This run uses the IHP SG13G2 PDK with a modified .lib file. The gates' delay, capacitance and power values were changed, so the results differ from those of the original IHP SG13G2. The other PDK files (.lef, .gds, wire RC) are unchanged.

<file path="config.mk">
export PLATFORM = ihp-sg13g2
export DESIGN_NAME = pmem_multi_arbiter
export DESIGN_NICKNAME = d
export VERILOG_FILES = /design/src/rtl/pmem_multi_arbiter.sv
export SDC_FILE = /design/constraint.sdc
export NUM_CORES = 1
export LEC_CHECK = 0
export BUFFER_PORTS_ARGS = -buffer_cell sg13g2_buf_4
export CORE_AREA = 24 24 377 380
export DETAILED_ROUTE_END_ITERATION = 12
export DIE_AREA = 0 0 401 404
export LIB_FILES = /design/modified/sg13g2_stdcell_typ_1p20V_25C.lib
export PLACE_DENSITY = 0.7
export SLEW_MARGIN = 20
export SYNTH_ARGS = -nofsm -noshare
export SYNTH_HDL_FRONTEND = slang
export SYNTH_SLANG_ARGS = --single-unit
</file>
<file path="constraint.sdc">
create_clock -name clk -period 1.15 [get_ports clk]
set_input_delay 0.23 -clock clk [delete_from_list [all_inputs] [get_ports clk]]
set_output_delay 0.23 -clock clk [all_outputs]
set_load 0.05 [all_outputs]
</file>
<file path="src/rtl/pmem_multi_arbiter.sv">
// pmem_multi_arbiter: NUM_RD round-robin read channels plus one write channel
// sharing a single physical-memory port.
// Optional performance counters are compiled in with `define PMEM_ARB_PERF_EN.
//
// Handshake: every requester raises its req level and holds req and address
// (and write data) stable until its one-cycle resp pulse. The memory side sees
// a read/write strobe held until a one-cycle pmem_resp.
module pmem_multi_arbiter #(
  parameter int ADDR_WIDTH    = 32,
  parameter int LINE_WIDTH    = 256,
  parameter int NUM_RD        = 2,
  parameter int WR_STARVE_MAX = 4
) (
  input  logic                         clk,
  input  logic                         reset_n,
  input  logic [NUM_RD-1:0]            rd_req,
  input  logic [NUM_RD*ADDR_WIDTH-1:0] rd_addr,
  output logic [LINE_WIDTH-1:0]        rd_rdata,
  output logic [NUM_RD-1:0]            rd_resp,
  input  logic                         wr_req,
  input  logic [ADDR_WIDTH-1:0]        wr_addr,
  input  logic [LINE_WIDTH-1:0]        wr_wdata,
  output logic                         wr_resp,
  output logic                         pmem_read,
  output logic                         pmem_write,
  output logic [ADDR_WIDTH-1:0]        pmem_address,
  output logic [LINE_WIDTH-1:0]        pmem_wdata,
  input  logic [LINE_WIDTH-1:0]        pmem_rdata,
  input  logic                         pmem_resp,
  output logic                         busy
`ifdef PMEM_ARB_PERF_EN
  ,
  input  logic                         perf_clr,
  output logic [31:0]                  perf_rd_cnt,
  output logic [31:0]                  perf_wr_cnt,
  output logic [31:0]                  perf_stall_cnt
`endif
);

  localparam int IDXW = (NUM_RD > 1) ? $clog2(NUM_RD) : 1;
  localparam int SW   = $clog2(WR_STARVE_MAX + 1);
  localparam int OFFS = $clog2(LINE_WIDTH / 8);
  localparam int LAW  = ADDR_WIDTH - OFFS;

  typedef enum logic [2:0] {
    IDLE       = 3'd0,
    RD_CAPTURE = 3'd1,
    READING    = 3'd2,
    WR_CAPTURE = 3'd3,
    WRITING    = 3'd4,
    FINISH     = 3'd5
  } state_e;

  state_e                  state_q;
  logic [IDXW-1:0]         grant_q;
  logic [IDXW-1:0]         rr_ptr_q;
  logic [SW-1:0]           streak_q;
  logic                    is_wr_q;
  logic                    busy_q;
  logic                    pmem_read_q;
  logic                    pmem_write_q;
  logic [ADDR_WIDTH-1:0]   pmem_address_q;
  logic [LINE_WIDTH-1:0]   pmem_wdata_q;
  logic [LINE_WIDTH-1:0]   rd_rdata_q;
  logic [NUM_RD-1:0]       rd_resp_q;
  logic                    wr_resp_q;

  logic                    rd_any;
  logic                    rd_found;
  logic [IDXW-1:0]         rd_cand;
  logic                    raw_hit;
  logic                    streak_full;
  logic                    wr_wins;
  logic [ADDR_WIDTH-1:0]   grant_addr;
  logic [NUM_RD-1:0]       grant_onehot;

  // Arbitration: rotating read search, RAW line compare, starvation guard.
  always_comb begin
    rd_any      = |rd_req;
    rd_found    = 1'b0;
    rd_cand     = '0;
    raw_hit     = 1'b0;
    streak_full = (streak_q >= SW'(WR_STARVE_MAX));
    for (int k = 1; k <= NUM_RD; k++) begin
      for (int i = 0; i < NUM_RD; i++) begin
        if (!rd_found && rd_req[i] && (((int'(rr_ptr_q) + k) % NUM_RD) == i)) begin
          rd_found = 1'b1;
          rd_cand  = IDXW'(i);
        end
      end
    end
    for (int i = 0; i < NUM_RD; i++) begin
      if (rd_req[i] &&
          (rd_addr[i*ADDR_WIDTH+OFFS +: LAW] == wr_addr[ADDR_WIDTH-1:OFFS])) begin
        raw_hit = 1'b1;
      end
    end
    wr_wins = wr_req && (!rd_any || streak_full || raw_hit);
  end

  // Granted channel's address and one-hot completion vector.
  always_comb begin
    grant_addr   = '0;
    grant_onehot = '0;
    for (int i = 0; i < NUM_RD; i++) begin
      if (grant_q == IDXW'(i)) begin
        grant_addr      = rd_addr[i*ADDR_WIDTH +: ADDR_WIDTH];
        grant_onehot[i] = 1'b1;
      end
    end
  end

  // Main FSM with registered strobes, responses and data paths.
  always_ff @(posedge clk or negedge reset_n) begin
    if (!reset_n) begin
      state_q        <= IDLE;
      grant_q        <= '0;
      rr_ptr_q       <= IDXW'(NUM_RD - 1);
      streak_q       <= '0;
      is_wr_q        <= 1'b0;
      busy_q         <= 1'b0;
      pmem_read_q    <= 1'b0;
      pmem_write_q   <= 1'b0;
      pmem_address_q <= '0;
      pmem_wdata_q   <= '0;
      rd_rdata_q     <= '0;
      rd_resp_q      <= '0;
      wr_resp_q      <= 1'b0;
    end else begin
      rd_resp_q <= '0;
      wr_resp_q <= 1'b0;
      case (state_q)
        IDLE: begin
          if (wr_wins) begin
            state_q <= WR_CAPTURE;
            is_wr_q <= 1'b1;
            busy_q  <= 1'b1;
          end else if (rd_found) begin
            state_q <= RD_CAPTURE;
            grant_q <= rd_cand;
            is_wr_q <= 1'b0;
            busy_q  <= 1'b1;
          end
        end
        RD_CAPTURE: begin
          pmem_address_q <= grant_addr;
          rr_ptr_q       <= grant_q;
          pmem_read_q    <= 1'b1;
          state_q        <= READING;
        end
        WR_CAPTURE: begin
          pmem_address_q <= wr_addr;
          pmem_wdata_q   <= wr_wdata;
          pmem_write_q   <= 1'b1;
          state_q        <= WRITING;
        end
        READING: begin
          if (pmem_resp) begin
            rd_rdata_q  <= pmem_rdata;
            pmem_read_q <= 1'b0;
            rd_resp_q   <= grant_onehot;
            state_q     <= FINISH;
          end
        end
        WRITING: begin
          if (pmem_resp) begin
            pmem_write_q <= 1'b0;
            wr_resp_q    <= 1'b1;
            state_q      <= FINISH;
          end
        end
        FINISH: begin
          if (is_wr_q || !wr_req) begin
            streak_q <= '0;
          end else if (!streak_full) begin
            streak_q <= streak_q + 1'b1;
          end
          busy_q  <= 1'b0;
          state_q <= IDLE;
        end
        default: begin
          pmem_read_q  <= 1'b0;
          pmem_write_q <= 1'b0;
          busy_q       <= 1'b0;
          state_q      <= IDLE;
        end
      endcase
    end
  end

  assign rd_rdata     = rd_rdata_q;
  assign rd_resp      = rd_resp_q;
  assign wr_resp      = wr_resp_q;
  assign pmem_read    = pmem_read_q;
  assign pmem_write   = pmem_write_q;
  assign pmem_address = pmem_address_q;
  assign pmem_wdata   = pmem_wdata_q;
  assign busy         = busy_q;

`ifdef PMEM_ARB_PERF_EN
  logic [31:0] perf_rd_q;
  logic [31:0] perf_wr_q;
  logic [31:0] perf_stall_q;

  // Completion and stall counters; clear wins over increment.
  always_ff @(posedge clk or negedge reset_n) begin
    if (!reset_n) begin
      perf_rd_q    <= '0;
      perf_wr_q    <= '0;
      perf_stall_q <= '0;
    end else if (perf_clr) begin
      perf_rd_q    <= '0;
      perf_wr_q    <= '0;
      perf_stall_q <= '0;
    end else begin
      if (state_q == FINISH && !is_wr_q) perf_rd_q <= perf_rd_q + 32'd1;
      if (state_q == FINISH && is_wr_q)  perf_wr_q <= perf_wr_q + 32'd1;
      if (busy_q && (rd_any || wr_req))  perf_stall_q <= perf_stall_q + 32'd1;
    end
  end

  assign perf_rd_cnt    = perf_rd_q;
  assign perf_wr_cnt    = perf_wr_q;
  assign perf_stall_cnt = perf_stall_q;
`endif

endmodule

</file>
<file path="ihp-sg13g2_excerpts/config.mk">
# Excerpt of ihp-sg13g2/config.mk
# A value set with ?= is a default, which the design's own settings replace.
export DONT_USE_CELLS += \
sg13g2_lgcp_1 \
sg13g2_sighold \
sg13g2_slgcp_1 \
sg13g2_dfrbp_2
export IO_PLACER_V ?= Metal2
export IO_PLACER_H ?= Metal3
export MIN_ROUTING_LAYER    ?= Metal2
export MAX_ROUTING_LAYER    ?= Metal5
</file>
<file path="ihp-sg13g2_excerpts/tech.lef">
# Excerpt of ihp-sg13g2/lef/sg13g2_tech.lef
LAYER Metal1
  TYPE ROUTING ;
  DIRECTION HORIZONTAL ;
  PITCH 0.42 ;
  WIDTH 0.16 ;
END Metal1
LAYER Metal2
  TYPE ROUTING ;
  DIRECTION VERTICAL ;
  PITCH 0.48 ;
  WIDTH 0.20 ;
END Metal2
LAYER Metal3
  TYPE ROUTING ;
  DIRECTION HORIZONTAL ;
  PITCH 0.42 ;
  WIDTH 0.20 ;
END Metal3
LAYER Metal4
  TYPE ROUTING ;
  DIRECTION VERTICAL ;
  PITCH 0.48 ;
  WIDTH 0.20 ;
END Metal4
LAYER Metal5
  TYPE ROUTING ;
  DIRECTION HORIZONTAL ;
  PITCH 0.42 ;
  WIDTH 0.20 ;
END Metal5
# Excerpt of ihp-sg13g2/lef/sg13g2_stdcell.lef
SITE CoreSite
  CLASS CORE ;
  SIZE 0.48 BY 3.78 ;
END CoreSite
</file>
<file path="ihp-sg13g2_excerpts/setRC.tcl">
# Excerpt of ihp-sg13g2/setRC.tcl
# kohm/um and pF/um, for estimates until the routed wires are extracted.
set_layer_rc -layer Metal2 -resistance 2.53519E-03 -capacitance 1.69121E-04
set_layer_rc -layer Metal3 -resistance 1.54329E-03 -capacitance 1.82832E-04
set_layer_rc -layer Metal4 -resistance 6.31424E-04 -capacitance 1.66454E-04
set_layer_rc -layer Metal5 -resistance 6.84051E-04 -capacitance 8.57431E-05
set_wire_rc -signal -resistance 2.07259E-03 -capacitance 1.73072E-04
set_wire_rc -clock -resistance 2.48603E-03 -capacitance 1.44812E-04
</file>
<file path="ihp-sg13g2_excerpts/modified/cells.lib">
/* modified .lib (not the original values) */
/* An excerpt, not the whole library; the values are the modified ones that the flow read. It holds,
   for a selection of cell families, the type with the most instances after synthesis of run 1. It
   also covers part of the worst setup path after synthesis of run 1. Delay tables are given for
   some arcs of that path, cut to the rows and columns near its slews and loads. Where several
   tables fit an arc's edges, the slowest sets its delay; tables that set no delay on this path are
   left out. The other tables are samples, cut to their first index points. Other cells, attributes
   and tables are omitted. */
/* /design/modified/sg13g2_stdcell_typ_1p20V_25C.lib (modified) */
library (sg13g2_stdcell_typ_1p20V_25C) {
  delay_model : table_lookup;
  capacitive_load_unit (1,pf);
  leakage_power_unit : "1pW";
  time_unit : "1ns";
  voltage_unit : "1V";
  nom_voltage : 1.2;
  power_lut_template (POWER_7x7ds1) {
    variable_1 : input_transition_time;
    variable_2 : total_output_net_capacitance;
  }
  lu_table_template (TIMING_DELAY_7x7ds1) {
    variable_1 : input_net_transition;
    variable_2 : total_output_net_capacitance;
  }
  power_lut_template (passive_POWER_7x1ds1) {
    variable_1 : input_transition_time;
  }
  cell (sg13g2_a21oi_1) {
    area : 9.072;
    cell_leakage_power : 164.847;
    pin (Y) {
      direction : "output";
      function : "!((A1*A2)+B1)";
      max_capacitance : 0.3;
    }
    pin (A1) {
      direction : "input";
      capacitance : 0.00382768;
    }
    pin (A2) {
      direction : "input";
      capacitance : 0.00387285;
    }
    pin (B1) {
      direction : "input";
      capacitance : 0.00365543;
    }
  }
  cell (sg13g2_a221oi_1) {
    area : 14.5152;
    pin (Y) {
      direction : "output";
      function : "!((A1*A2)+(B1*B2)+C1)";
      max_capacitance : 0.3;
      timing () {
        related_pin : "A2";
        timing_sense : negative_unate;
        timing_type : combinational;
        when : "(A1 * !B1 * !B2 * !C1)";
        cell_fall (TIMING_DELAY_7x7ds1) {
          index_1 ("0.0966, 0.174, 0.3294");
          index_2 ("0.001, 0.0234");
          values ( \
            "0.0645272, 0.140643", \
            "0.081814, 0.165035", \
            "0.107862, 0.206038" \
          );
        }
      }
    }
    pin (A1) {
      direction : "input";
      capacitance : 0.00376752;
    }
    pin (A2) {
      direction : "input";
      capacitance : 0.00381314;
    }
    pin (B1) {
      direction : "input";
      capacitance : 0.00371415;
    }
    pin (B2) {
      direction : "input";
      capacitance : 0.00383615;
    }
    pin (C1) {
      direction : "input";
      capacitance : 0.00362699;
    }
  }
  cell (sg13g2_and2_1) {
    area : 9.072;
    cell_leakage_power : 271.092;
    pin (X) {
      direction : "output";
      function : "(A*B)";
      max_capacitance : 0.3;
      timing () {
        related_pin : "A";
        timing_sense : positive_unate;
        timing_type : combinational;
        cell_rise (TIMING_DELAY_7x7ds1) {
          index_1 ("0.0186, 0.0966");
          index_2 ("0.001, 0.0234");
          values ( \
            "0.0457453, 0.0932066", \
            "0.0679562, 0.116089" \
          );
        }
      }
    }
    pin (A) {
      direction : "input";
      capacitance : 0.00213575;
    }
    pin (B) {
      direction : "input";
      capacitance : 0.00213034;
    }
  }
  cell (sg13g2_buf_1) {
    area : 7.2576;
    cell_leakage_power : 204.086;
    pin (X) {
      direction : "output";
      function : "A";
      max_capacitance : 0.3;
      timing () {
        related_pin : "A";
        timing_sense : positive_unate;
        timing_type : combinational;
        cell_rise (TIMING_DELAY_7x7ds1) {
          index_1 ("0.0186, 0.0966");
          index_2 ("0.001, 0.0234");
          values ( \
            "0.0367787, 0.0853331", \
            "0.061401, 0.110429" \
          );
        }
      }
    }
    pin (A) {
      direction : "input";
      capacitance : 0.002535;
    }
  }
  cell (sg13g2_dfrbpq_1) {
    area : 48.9888;
    cell_leakage_power : 633.04;
    pin (Q) {
      direction : "output";
      function : "IQ";
      max_capacitance : 0.3;
      timing () {
        related_pin : "CLK";
        timing_sense : non_unate;
        timing_type : rising_edge;
        cell_rise (TIMING_DELAY_7x7ds1) {
          index_1 ("0.0186, 0.0966, 0.174");
          index_2 ("0.001, 0.0234");
          values ( \
            "0.173506, 0.245927", \
            "0.21521, 0.288269", \
            "0.243703, 0.316628" \
          );
        }
      }
    }
    pin (CLK) {
      direction : "input";
      capacitance : 0.00235423;
      internal_power () {
        rise_power (passive_POWER_7x1ds1) {
          index_1 ("0.0186, 0.0966");
          values ( \
            "0.0159074, 0.0153511" \
          );
        }
      }
    }
    pin (D) {
      direction : "input";
      capacitance : 0.00120668;
    }
    pin (RESET_B) {
      direction : "input";
      capacitance : 0.00432366;
    }
    ff (IQ,IQN) {
      clear : "RESET_B'";
      clocked_on : "CLK";
      next_state : "D";
    }
  }
  cell (sg13g2_inv_1) {
    area : 5.4432;
    cell_leakage_power : 68.0435;
    pin (Y) {
      direction : "output";
      function : "!(A)";
      max_capacitance : 0.3;
      timing () {
        related_pin : "A";
        timing_sense : negative_unate;
        timing_type : combinational;
        cell_rise (TIMING_DELAY_7x7ds1) {
          index_1 ("0.0186, 0.0966");
          index_2 ("0.001, 0.0234, 0.039");
          values ( \
            "0.0170687, 0.0704644, 0.106354", \
            "0.0330617, 0.105725, 0.143044" \
          );
        }
      }
    }
    pin (A) {
      direction : "input";
      capacitance : 0.0026954;
    }
  }
  cell (sg13g2_mux2_1) {
    area : 18.144;
    cell_leakage_power : 359.655;
    pin (X) {
      direction : "output";
      function : "(!S*A0)+(S*A1)";
      max_capacitance : 0.3;
      timing () {
        related_pin : "S";
        timing_sense : negative_unate;
        timing_type : combinational;
        when : "(A0 * !A1)";
        cell_fall (TIMING_DELAY_7x7ds1) {
          index_1 ("0.0186, 0.0966");
          index_2 ("0.001, 0.0234");
          values ( \
            "0.141379, 0.208778", \
            "0.175432, 0.242757" \
          );
        }
      }
      internal_power () {
        related_pin : "S";
        rise_power (POWER_7x7ds1) {
          index_1 ("0.0186, 0.0966");
          index_2 ("0.001, 0.0234, 0.039");
          values ( \
            "0.00916754, 0.00955194, 0.00957972", \
            "0.00907528, 0.0094402, 0.00949918" \
          );
        }
      }
    }
    pin (A0) {
      direction : "input";
      capacitance : 0.00244688;
    }
    pin (A1) {
      direction : "input";
      capacitance : 0.00253846;
    }
    pin (S) {
      direction : "input";
      capacitance : 0.00444427;
    }
  }
  cell (sg13g2_nand2_1) {
    area : 7.2576;
    cell_leakage_power : 90.9951;
    pin (Y) {
      direction : "output";
      function : "!(A*B)";
      max_capacitance : 0.3;
    }
    pin (A) {
      direction : "input";
      capacitance : 0.00239532;
    }
    pin (B) {
      direction : "input";
      capacitance : 0.00247184;
    }
  }
  cell (sg13g2_nand4_1) {
    area : 10.8864;
    pin (Y) {
      direction : "output";
      function : "!(A*B*C*D)";
      max_capacitance : 0.3;
      timing () {
        related_pin : "D";
        timing_sense : negative_unate;
        timing_type : combinational;
        cell_fall (TIMING_DELAY_7x7ds1) {
          index_1 ("0.0186, 0.0966");
          index_2 ("0.001, 0.0234");
          values ( \
            "0.0829563, 0.26089", \
            "0.108794, 0.289985" \
          );
        }
      }
    }
    pin (A) {
      direction : "input";
      capacitance : 0.00238295;
    }
    pin (B) {
      direction : "input";
      capacitance : 0.00249858;
    }
    pin (C) {
      direction : "input";
      capacitance : 0.00251413;
    }
    pin (D) {
      direction : "input";
      capacitance : 0.00248945;
    }
  }
  cell (sg13g2_nor2_1) {
    area : 7.2576;
    cell_leakage_power : 82.9235;
    pin (Y) {
      direction : "output";
      function : "!(A+B)";
      max_capacitance : 0.3;
    }
    pin (A) {
      direction : "input";
      capacitance : 0.0031319;
    }
    pin (B) {
      direction : "input";
      capacitance : 0.00300663;
    }
  }
  cell (sg13g2_nor4_2) {
    area : 21.7728;
    pin (Y) {
      direction : "output";
      function : "!(A+B+C+D)";
      max_capacitance : 0.6;
      timing () {
        related_pin : "A";
        timing_sense : negative_unate;
        timing_type : combinational;
        cell_rise (TIMING_DELAY_7x7ds1) {
          index_1 ("0.0186, 0.0966, 0.174");
          index_2 ("0.001, 0.0468");
          values ( \
            "0.11454, 0.397697", \
            "0.14076, 0.424484", \
            "0.157913, 0.444604" \
          );
        }
      }
    }
    pin (A) {
      direction : "input";
      capacitance : 0.00593165;
    }
    pin (B) {
      direction : "input";
      capacitance : 0.00588867;
    }
    pin (C) {
      direction : "input";
      capacitance : 0.00584222;
    }
    pin (D) {
      direction : "input";
      capacitance : 0.00569999;
    }
  }
  cell (sg13g2_o21ai_1) {
    area : 9.072;
    cell_leakage_power : 158.3;
    pin (Y) {
      direction : "output";
      function : "!((A1+A2)*B1)";
      max_capacitance : 0.3;
      timing () {
        related_pin : "A2";
        timing_sense : negative_unate;
        timing_type : combinational;
        cell_rise (TIMING_DELAY_7x7ds1) {
          index_1 ("0.0186, 0.0966");
          index_2 ("0.001, 0.0234");
          values ( \
            "0.0532203, 0.196891", \
            "0.0799866, 0.229313" \
          );
        }
      }
    }
    pin (A1) {
      direction : "input";
      capacitance : 0.00428187;
    }
    pin (A2) {
      direction : "input";
      capacitance : 0.00424256;
    }
    pin (B1) {
      direction : "input";
      capacitance : 0.00407623;
    }
  }
  cell (sg13g2_or2_1) {
    area : 9.072;
    cell_leakage_power : 118.342;
    pin (X) {
      direction : "output";
      function : "(A+B)";
      max_capacitance : 0.3;
      timing () {
        related_pin : "A";
        timing_sense : positive_unate;
        timing_type : combinational;
        cell_rise (TIMING_DELAY_7x7ds1) {
          index_1 ("0.0186, 0.0966, 0.174");
          index_2 ("0.001, 0.0234");
          values ( \
            "0.047348, 0.102766", \
            "0.0785655, 0.134424", \
            "0.0986975, 0.155286" \
          );
        }
      }
    }
    pin (A) {
      direction : "input";
      capacitance : 0.00251812;
    }
    pin (B) {
      direction : "input";
      capacitance : 0.00234306;
    }
  }
  cell (sg13g2_xnor2_1) {
    area : 14.5152;
    cell_leakage_power : 198.662;
    pin (Y) {
      direction : "output";
      function : "!(A^B)";
      max_capacitance : 0.3;
      timing () {
        related_pin : "A";
        timing_sense : positive_unate;
        timing_type : combinational;
        when : "B";
        cell_rise (TIMING_DELAY_7x7ds1) {
          index_1 ("0.0186, 0.0966, 0.174");
          index_2 ("0.001, 0.0234");
          values ( \
            "0.0729248, 0.140903", \
            "0.10391, 0.172873", \
            "0.125105, 0.195179" \
          );
        }
      }
      internal_power () {
        related_pin : "B";
        rise_power (POWER_7x7ds1) {
          index_1 ("0.0186, 0.0966, 0.174");
          index_2 ("0.001, 0.0234, 0.039");
          values ( \
            "0.00636373, 0.00633728, 0.0061929", \
            "0.00609398, 0.0062201, 0.00618945", \
            "0.00609844, 0.00623125, 0.00618726" \
          );
        }
      }
    }
    pin (A) {
      direction : "input";
      capacitance : 0.00685858;
    }
    pin (B) {
      direction : "input";
      capacitance : 0.00620774;
    }
  }
}
</file>
(results with the modified .lib)
## After elaboration in Yosys (flattened, before gate mapping)

Cells that the tools add are included.

- Flip-flop bits (word level): 559
- Bits of input ports: 614
- Output and inout bits: 550

- $add $sub $neg: 3
- Magnitude comparators: 1
- Equality and inequality tests: 14
- Multiplexer cells: 31
- Bitwise operators: 6
- Reductions and logical operators: 36

Operators with widths:

| operator | number |
|---|---|
| $logic_not 32->1 | 2 |
| $pmux 32 s2 | 1 |
| $eq 27x27->1 | 2 |
| $mux 32 | 1 |
| $mux 1 | 18 |
| $mux 3 | 5 |
| $reduce_and 2->1 | 7 |
| $pmux 3 s4 | 1 |
| $reduce_or 4->1 | 3 |
| $logic_and 1x1->1 | 10 |
| $eq 3x2->1 const B | 2 |
| $eq 3x3->1 const B | 2 |
| $pmux 1 s3 | 2 |
| $logic_not 1->1 | 5 |
| $eq 2x2->1 const B | 2 |
| $mux 2 | 2 |
| $ne 2x1->1 const B | 2 |
| $ne 2x2->1 const B | 2 |
| $not 1->1 | 4 |
| $reduce_bool 2->1 | 2 |
| $reduce_or 2->1 | 2 |
| $add 3x1->3 const B | 1 |
| $eq 3x1->1 const B | 1 |
| $ge 3x3->1 const B | 1 |
| 7 further kinds | 11 |

## Depth between registers and ports, before layout

Gate-level depths: netlist of run 1.

- Depth after elaboration: 20
- Depth in mapped cells: 8

## Least setup slack after synthesis of run 1

Ideal clock, no wire load.

- Path type: input to register
- From: input port wr_addr[27]
- To: register grant_q
- Library setup time: 135 ps
- Arrival: 938 ps
- Required time: 1015 ps
- Slack: 77 ps
- Stages: 6
- Buffers on the path: 0
- Path through: xnor2_1 nand4_1 nor4_2 a221oi_1 o21ai_1 mux2_1

- Word-level cells in the longest chain between the ends: 8
- Elaborated cells on any way between the ends: 10
- Classes of those cells: eq/ne (2); mux (2); bitwise (1); reduce/logical (5)

RTL lines:

| what | RTL line | RTL |
|---|---|---|
| from (decl) | 21 | `input logic [ADDR_WIDTH-1:0] wr_addr,` |
| $eq 27x27->1 | 94 | `(rd_addr[i*ADDR_WIDTH+OFFS +: LAW] == wr_addr[ADDR_WIDTH-1:OFFS])) begin` |
| $logic_and 1x1->1 | 93 | `if (rd_req[i] &&` |
| $mux 1 | 93 |  |
| $mux 1 * | 93 |  |
| $logic_or 1x1->1 * | 98 | `wr_wins = wr_req && (!rd_any \|\| streak_full \|\| raw_hit);` |
| $logic_and 1x1->1 * | 98 |  |
| $not 1->1 (no line) * | - |  |
| $reduce_and 3->1 (no line) * | - |  |
| to (signal assigned) | 140 | `grant_q <= rd_cand;` |
| to (decl) | 55 | `logic [IDXW-1:0] grant_q;` |

Mark *: on every way between the ends. The rest lies on a longest branch, timed or not.
A chain may end at the register's enable or synchronous reset.

## Worst setup path in the final report of run 1

- From: register state_q[2]
- To: register rd_rdata_q[139], in the netlist rd_rdata[139]

- Word-level cells in the longest chain between the ends: 2

RTL lines:

| what | RTL line | RTL |
|---|---|---|
| from (decl) | 54 | `state_e state_q;` |
| from (signal assigned) | 116 | `state_q <= IDLE;` |
| from (signal assigned) | 135 | `state_q <= WR_CAPTURE;` |
| from (signal assigned) | 139 | `state_q <= RD_CAPTURE;` |
| $eq 3x2->1 | 132 | `case (state_q)` |
| $reduce_and 2->1 (no line) | - |  |
| to (signal assigned) | 159 | `rd_rdata_q <= pmem_rdata;` |
| to (decl) | 64 | `logic [LINE_WIDTH-1:0] rd_rdata_q;` |

No other way between the ends.

## The excerpt's cells in the synthesized netlist of run 1

Cells by type:

| cell | number | area of all instances (µm²) |
|---|---|---|
| dfrbpq_1 | 559 | 27384.7 |
| mux2_1 | 513 | 9307.9 |
| nand2_1 | 74 | 537.1 |
| a21oi_1 | 69 | 626.0 |
| xnor2_1 | 54 | 783.8 |
| buf_1 | 52 | 377.4 |
| o21ai_1 | 41 | 372.0 |
| nand4_1 | 14 | 152.4 |
| nor2_1 | 8 | 58.1 |
| inv_1 | 5 | 27.2 |
| and2_1 | 3 | 27.2 |
| nor4_2 | 2 | 43.5 |
| a221oi_1 | 1 | 14.5 |
| or2_1 | 1 | 9.1 |
| other types (13) | 89 | 950.6 |
| all cells | 1485 | 40671.4 |

## Slew, load and delay along the worst setup path after synthesis of run 1

Ideal clock, no wire load.

- Path type: input to register
- Arrival at the input port: 0.2300 ns

Arc by arc:

| cell | pins | edges | input transition (ns) | load (pF) | arc delay (ns) | output arrival (ns) |
|---|---|---|---|---|---|---|
| xnor2_1 | A to Y | rise to rise | 0.0000 | 0.0026 | 0.0704 | 0.3004 |
| nand4_1 | D to Y | rise to fall | 0.0502 | 0.0060 | 0.1334 | 0.4338 |
| nor4_2 | A to Y | fall to rise | 0.1065 | 0.0039 | 0.1608 | 0.5946 |
| a221oi_1 | A2 to Y | rise to fall | 0.1062 | 0.0058 | 0.0833 | 0.6778 |
| o21ai_1 | A2 to Y | fall to rise | 0.0645 | 0.0045 | 0.0919 | 0.7697 |
| mux2_1 | S to X | rise to fall | 0.0789 | 0.0012 | 0.1684 | 0.9381 |

- Arrival: 0.9381 ns
- Required time: 1.0146 ns
- Slack: 0.0765 ns

(results with the modified .lib)
==> impl_metrics.yaml, run 1 <==
run_status:
  violations: "max-fanout violations, negative setup slack"
  status: "complete, but fails checks"
synth:
  syn_inst: 1485
  ys_seq_area_share_pct: 67.33
  yosysTopAreaCell: "dfrbpq_1"
  ys_ff_latch: 559
  synth_top_cell_area_share_pct: 67.33
  synth_warnings: 1
  synth_cell_types: 27
  syn-cell-area_sq_um: 40670
  synth_area_leaders: "dfrbpq_1, mux2_1, xnor2_1, a21oi_1, nand2_1"
  avgSynthCellArea_sq_um: 27.39
  synth_nets: 2099
timing:
  setup_tns_ns: -0.006606
  drv_fanout: 1
  period_needed_ns: 1.157
  maxSlewViolCount: 0
  final.setup_skew_ns: 0.03771
  finalCritPeriodShare_pct: 100.6
  final-hold-violation-count: 0
  worst_pin_slew_ns: 0.1868
  finalWorstSetupSlack_ns: -0.006606
  setup_violations: 1
  fmax_ghz: 0.8646
  rsz0062_at_grt: "false"
  relSlewSlack_pct: 92.55
setup_path:
  slowest_stage: "dfrbpq_2"
  r2r_slack_ns: -0.007
  ff2ff_path_depth: 8
  cp-startpoint: "state_q[2]$_DFFE_PN0P_"
  crit_chain: "inv_4 -> nand2_1 -> buf_4 -> nor3_2 -> buf_8 -> buf_1 -> buf_2 -> mux2_1"
  slowest_delay_ns: 0.21
  r2r-end: "rd_rdata[139]$_DFFE_PN0P_"
  rr_startpoint: "state_q[2]$_DFFE_PN0P_"
  path_class: "reg2reg"
  start_kind: "register"
  worst_setup_path_end_kind: "register"
  critPathRequiredTime_ns: 1.27
  cp.arrival_ns: 1.28
  critPathCapture: "rd_rdata[139]$_DFFE_PN0P_"
  crit_fanout: 8
cells_and_area:
  layout_commonest_cell: "buf_4"
  fillers: 6065
  drive_gt1_share_pct: 43.46
  fin_area_sq_um: 67400
  area_delta_synth_final_pct: 65.71
  diodes: 0
  layout_common_cells: "buf_4, dfrbpq_1, mux2_1"
  fin_nets: 3776
floorplan:
  core_area_sq_um: 124000
  ios: 1164
  tap_cells: 0
  die_y_um: 404
  initial_core_util_pct: 32.79
  num_rows: 93
  die_w_um: 401
  die_area_sq_um: 162000
place:
  pre_cts_ws_ns: -0.1582
  place.gp.congestion: 0.6895
  port_buffers: 1163
  dpl.hpwl_mm: 129.6
  post_dp_cell_area_sq_um: 59830
routing:
  drcViolationCount: 0
  routedWlPerCell_um: 48.44
  drt_iter0_markers: 1137
  via_count: 18940
  drtPass1Iterations: 5
  postRouteAntennaNets: 0
  avgViaCountPerCell: 5.972
  drt_wl_total_mm: 153.6
min_path:
  hold_path_class: "in2reg"
flow_run:
  drv_cap: 0
cts:
  cts_buffers: 87
  cts.sinks: 559
  cts_tree: "built"
  cts_buffer_depth: 3
  path_clk_slew_ns: 0.02
  htreeDepth: 4
  clk_latency_ns: 0.27
  cts-root-buf: "buf_16"
global_routing:
  grt_pass1_wl_mm: 197.8
  antenna_found_initial: 1
  grt_pass1_vias: 19220
  grt-ovfl-total: 0
  grt_use_total_pct: 11.52
  grt_max_degree: 17
power:
  vdd_ir_drop_max_v: 0.03545
  p_per_area_nw_per_um2: 1815
  leakagePower_nw: 8400
power breakdown:
group          switching, mW  internal [mW]
combinational           25.6           17.4
sequential              4.16           57.3
clock                   6.10           11.8
total                   35.8           86.5
stage by stage:
stage | utilization [%] | power [mW] | instances | hold WS [ns]
after global placement | 48.24 | 103.2 | 2882 | 0.2994
after global routing | 54.34 | 125.4 | 3171 | -0.007895
after floorplan | - | 84.42 | 1485 | 0.2894
after CTS | 51.79 | 121.7 | 2980 | 0.07938
after detailed placement | 48.24 | 103.7 | 2882 | 0.3022
final | 54.34 | 122.3 | 3171 | 0.1545
registers in the layout, indices dropped and copies added, names as in the netlist:
name / cells
streak_q: 3
pmem_write: 1
grant_q: 1
rd_rdata: 256
rd_resp: 2
pmem_wdata: 256
rr_ptr_q: 1
busy: 1
wr_resp: 1
pmem_read: 1
state_q: 3
pmem_address: 32
is_wr_q: 1
worst min-delay path by stage:
stage | from | end | slack (ns) | cells past startpoint
6_report | wr_wdata[8] | pmem_wdata[8]$_DFFE_PN0P_ | 0.15 | 2
5_1_grt | wr_wdata[255] | pmem_wdata[255]$_DFFE_PN0P_ | -0.008 | 2
4_1_cts | pmem_rdata[246] | rd_rdata[246]$_DFFE_PN0P_ | 0.08 | 2
3_5_place_dp | pmem_address[12]$_DFFE_PN0P_ | pmem_address[12]$_DFFE_PN0P_ | 0.30 | 2
3_3_place_gp | pmem_address[14]$_DFFE_PN0P_ | pmem_address[14]$_DFFE_PN0P_ | 0.30 | 2
2_1_floorplan | is_wr_q$_DFFE_PN0P_ | is_wr_q$_DFFE_PN0P_ | 0.29 | 2
cells in the mapped netlist, drive strengths merged:
master  number
dfrbpq     559
nor4         3
nand4       14
nor2b        2
o21ai       41
buf         84
a221oi       1
nand3        3
a21oi       69
a21o         1
nand2       74
nand2b      37
mux2       513
nor3         7
inv          6
nand3b       1
xnor2       54
nor2         8
and2         3
a22oi        4
or2          1
routing by layer:
layer   GRT usage (%)  wire, um  up-vias
Metal5              0        30        -
Metal3          18.22     66150      437
Metal1              -         -     9072
Metal4         0.1763      3730       10
Metal2          28.60     83690     9419
what timing repair did:
| action | in CTS | in global routing |
|---|---|---|
| setup buffers | 0 | 1 |
| hold buffers | 0 | 190 |
| setup endpoints to repair | 19 | 96 |
| endpoints found under the hold margin | 0 | 190 |
| resized for setup | 1 | 15 |
| pin swaps | 1 | 1 |
worst max-delay path: cells and delay by family, from the launching register on:
family        cells  cell delay, ns
buf+inv           5            0.44
flops             1            0.21
mux               1            0.21
simple gates      2            0.17
area by class of cell:
type / count / area (sq um) / area share [%]
Clock buffer: 98 / 4407 / 6.539
Timing Repair Buffer: 1672 / 23090 / 34.26
Inverter: 6 / 38.10 / 0.05653
Multi-Input combinational cell: 836 / 12470 / 18.50
Sequential cell: 559 / 27390 / 40.64
cell families after synthesis:
family                 after synthesis  synth area share [%]
buffers and inverters               90                 2.008
XOR/XNOR                            54                 1.927
flip-flops                         559                 67.33
AND/OR/NAND/NOR                    153                 3.221
multiplexers                       513                 22.89
AO/OA/AOI/OAI                      116                 2.627
(Power assumes the default switching activity.)
==> inputs of run 2 (changes only) <==
- CELL_PAD_IN_SITES_DETAIL_PLACEMENT: not set -> 1
- CELL_PAD_IN_SITES_GLOBAL_PLACEMENT: not set -> 1
- PLACE_DENSITY: 0.7 -> 0.81
(results with the modified .lib)
==> impl_metrics.yaml, run 2 (synthesis results as in run 1) <==
run_status:
  status: "complete, but fails checks"
  violations: "max-fanout violations, negative setup slack"
floorplan:
  tap_cells: 0
  die_w_um: 401
  die_y_um: 404
  num_rows: 93
  die_area_sq_um: 162000
  ios: 1164
  initial_core_util_pct: 32.79
  core_area_sq_um: 124000
power:
  fin_total_pwr_mw: 124.6
  p_per_area_nw_per_um2: 1833
  leakagePower_nw: 7628
  vdd_ir_drop_max_v: 0.02656
setup_path:
  worst_setup_path_end_kind: "register"
  ff2ff_path_depth: 8
  critPathRequiredTime_ns: 1.27
  r2r_slack_ns: -0.03
  rr_startpoint: "state_q[2]$_DFFE_PN0P_"
  cp.arrival_ns: 1.31
  path_class: "reg2reg"
  r2r-end: "pmem_wdata[43]$_DFFE_PN0P_"
  crit_chain: "inv_4 -> buf_1 -> nand3_1 -> buf_2 -> buf_8 -> buf_2 -> buf_1 -> mux2_1"
  crit_fanout: 8
  slowest_delay_ns: 0.27
  slowest_stage: "mux2_1"
  start_kind: "register"
cells_and_area:
  finalNonFillerCells: 3210
  post-route-util_pct: 54.81
  drive_gt1_share_pct: 42.31
  fin_area_sq_um: 67970
  layout_commonest_cell: "buf_4"
  layout_common_cells: "buf_4, dfrbpq_1, mux2_1"
  fin_nets: 3815
  diodes: 0
  area_delta_synth_final_pct: 67.12
timing:
  final.setup_skew_ns: 0.05167
  setup_violations: 6
  worst_pin_slew_ns: 0.2079
  final-hold-violation-count: 0
  maxSlewViolCount: 0
  finalWorstSetupSlack_ns: -0.03191
  relSlewSlack_pct: 91.71
  drv_fanout: 1
  period_needed_ns: 1.182
  fmax_ghz: 0.8461
  rsz0062_at_grt: "true"
  finalCritPeriodShare_pct: 102.8
min_path:
  hold_depth: 2
  hp-start: "wr_wdata[231]"
  whs_endpoint: "pmem_wdata[231]$_DFFE_PN0P_"
  hold_path_class: "in2reg"
routing:
  drcViolationCount: 0
  postRouteAntennaNets: 0
  drt_wl_total_mm: 180.5
  routedWlPerCell_um: 56.23
  avgViaCountPerCell: 6.292
  drtPass1Iterations: 4
  via_count: 20200
  drt_iter0_markers: 1538
global_routing:
  grt-ovfl-total: 0
  grt_pass1_wl_mm: 212.7
  grt_use_total_pct: 12.48
  antenna_found_initial: 2
  grt_pass1_vias: 19810
  grt_max_degree: 17
cts:
  cts_tree: "built"
  cts.sinks: 559
  cts_buffer_depth: 3
  cts-root-buf: "buf_16"
  path_clk_slew_ns: 0.02
  htreeDepth: 4
  cts_buffers: 87
  clk_latency_ns: 0.28
flow_run:
  drv_cap: 0
place:
  dpl.hpwl_mm: 137.7
  dp_cells: 2873
  port_buffers: 1163
  post_dp_cell_area_sq_um: 59610
  place.gp.congestion: 0.6975
[run 2: cell count changes in the layout (fill, tap and decap cells not counted)]
| cell | previous run | this run |
|---|---|---|
| dlygate4sd3_1 | 190 | 237 |
| buf_4 | 1196 | 1168 |
| buf_1 | 209 | 220 |
| dfrbpq_2 | 2 | 0 |
| buf_8 | 26 | 22 |
| nand2_2 | 0 | 1 |
| nand2_1 | 74 | 73 |
| dfrbpq_1 | 557 | 559 |
| buf_2 | 51 | 61 |
| buf_16 | 98 | 101 |
[run 2: layout make-up]
class                   instances  area (sq um)
fillers                      7191         56050
flip-flops and latches        559         27380
clock buffers                  98          4407
repair buffers               1711         23670
multi-input cells             836         12470
inverters                       6         38.10
[run 2: timing repair]
action,4_1_cts,5_1_grt
pin swaps,2,6
setup buffers,2,0
setup endpoints to repair,80,31
hold buffers,0,237
gates resized for setup,5,11
hold endpoints to repair,0,237
[run 2: how the worst max path moves through the flow]
stage                            from                         end  depth (start not counted)
4_1_cts                   wr_addr[28]         grant_q$_DFFE_PN0P_                          8
3_5_place_dp              wr_addr[28]         grant_q$_DFFE_PN0P_                          8
6_report       state_q[2]$_DFFE_PN0P_  pmem_wdata[43]$_DFFE_PN0P_                          8
2_1_floorplan             wr_addr[27]         grant_q$_DFFE_PN0P_                          6
5_1_grt                   wr_addr[28]         grant_q$_DFFE_PN0P_                          8
3_3_place_gp              wr_addr[28]         grant_q$_DFFE_PN0P_                          8
[run 2: where the power goes]
group	switching, mW	total [mW]	internal [mW]
clock	6.47	18.3	11.8
combinational	27.0	44.3	17.3
sequential	4.71	62.0	57.3
total	38.2	125	86.4
[run 2: through the flow]
step                      setup TNS, ns  hold slack (ns)  setup WS [ns]
after global routing            -0.1631         -0.01639       -0.04742
final                          -0.09819           0.1587       -0.03191
after floorplan                       0           0.2894        0.07651
after detailed placement         -8.430           0.3011        -0.3000
after CTS                             0          0.04447       0.003298
after global placement           -3.231           0.2970        -0.2311
[run 2: metal layers]
layer   GRT usage (%)  wire (um)
Metal3          19.19      74400
Metal4         0.3552       7098
Metal2          31.46      98750
Metal5        0.04414        240
[run 2: worst max-delay path, delay by kind of cell (launching register included)]
kind,cells,cell delay (ns)
buffers and inverters,6,0.53
DFF,1,0.21
muxes,1,0.27
and+or+nand+nor,1,0.05
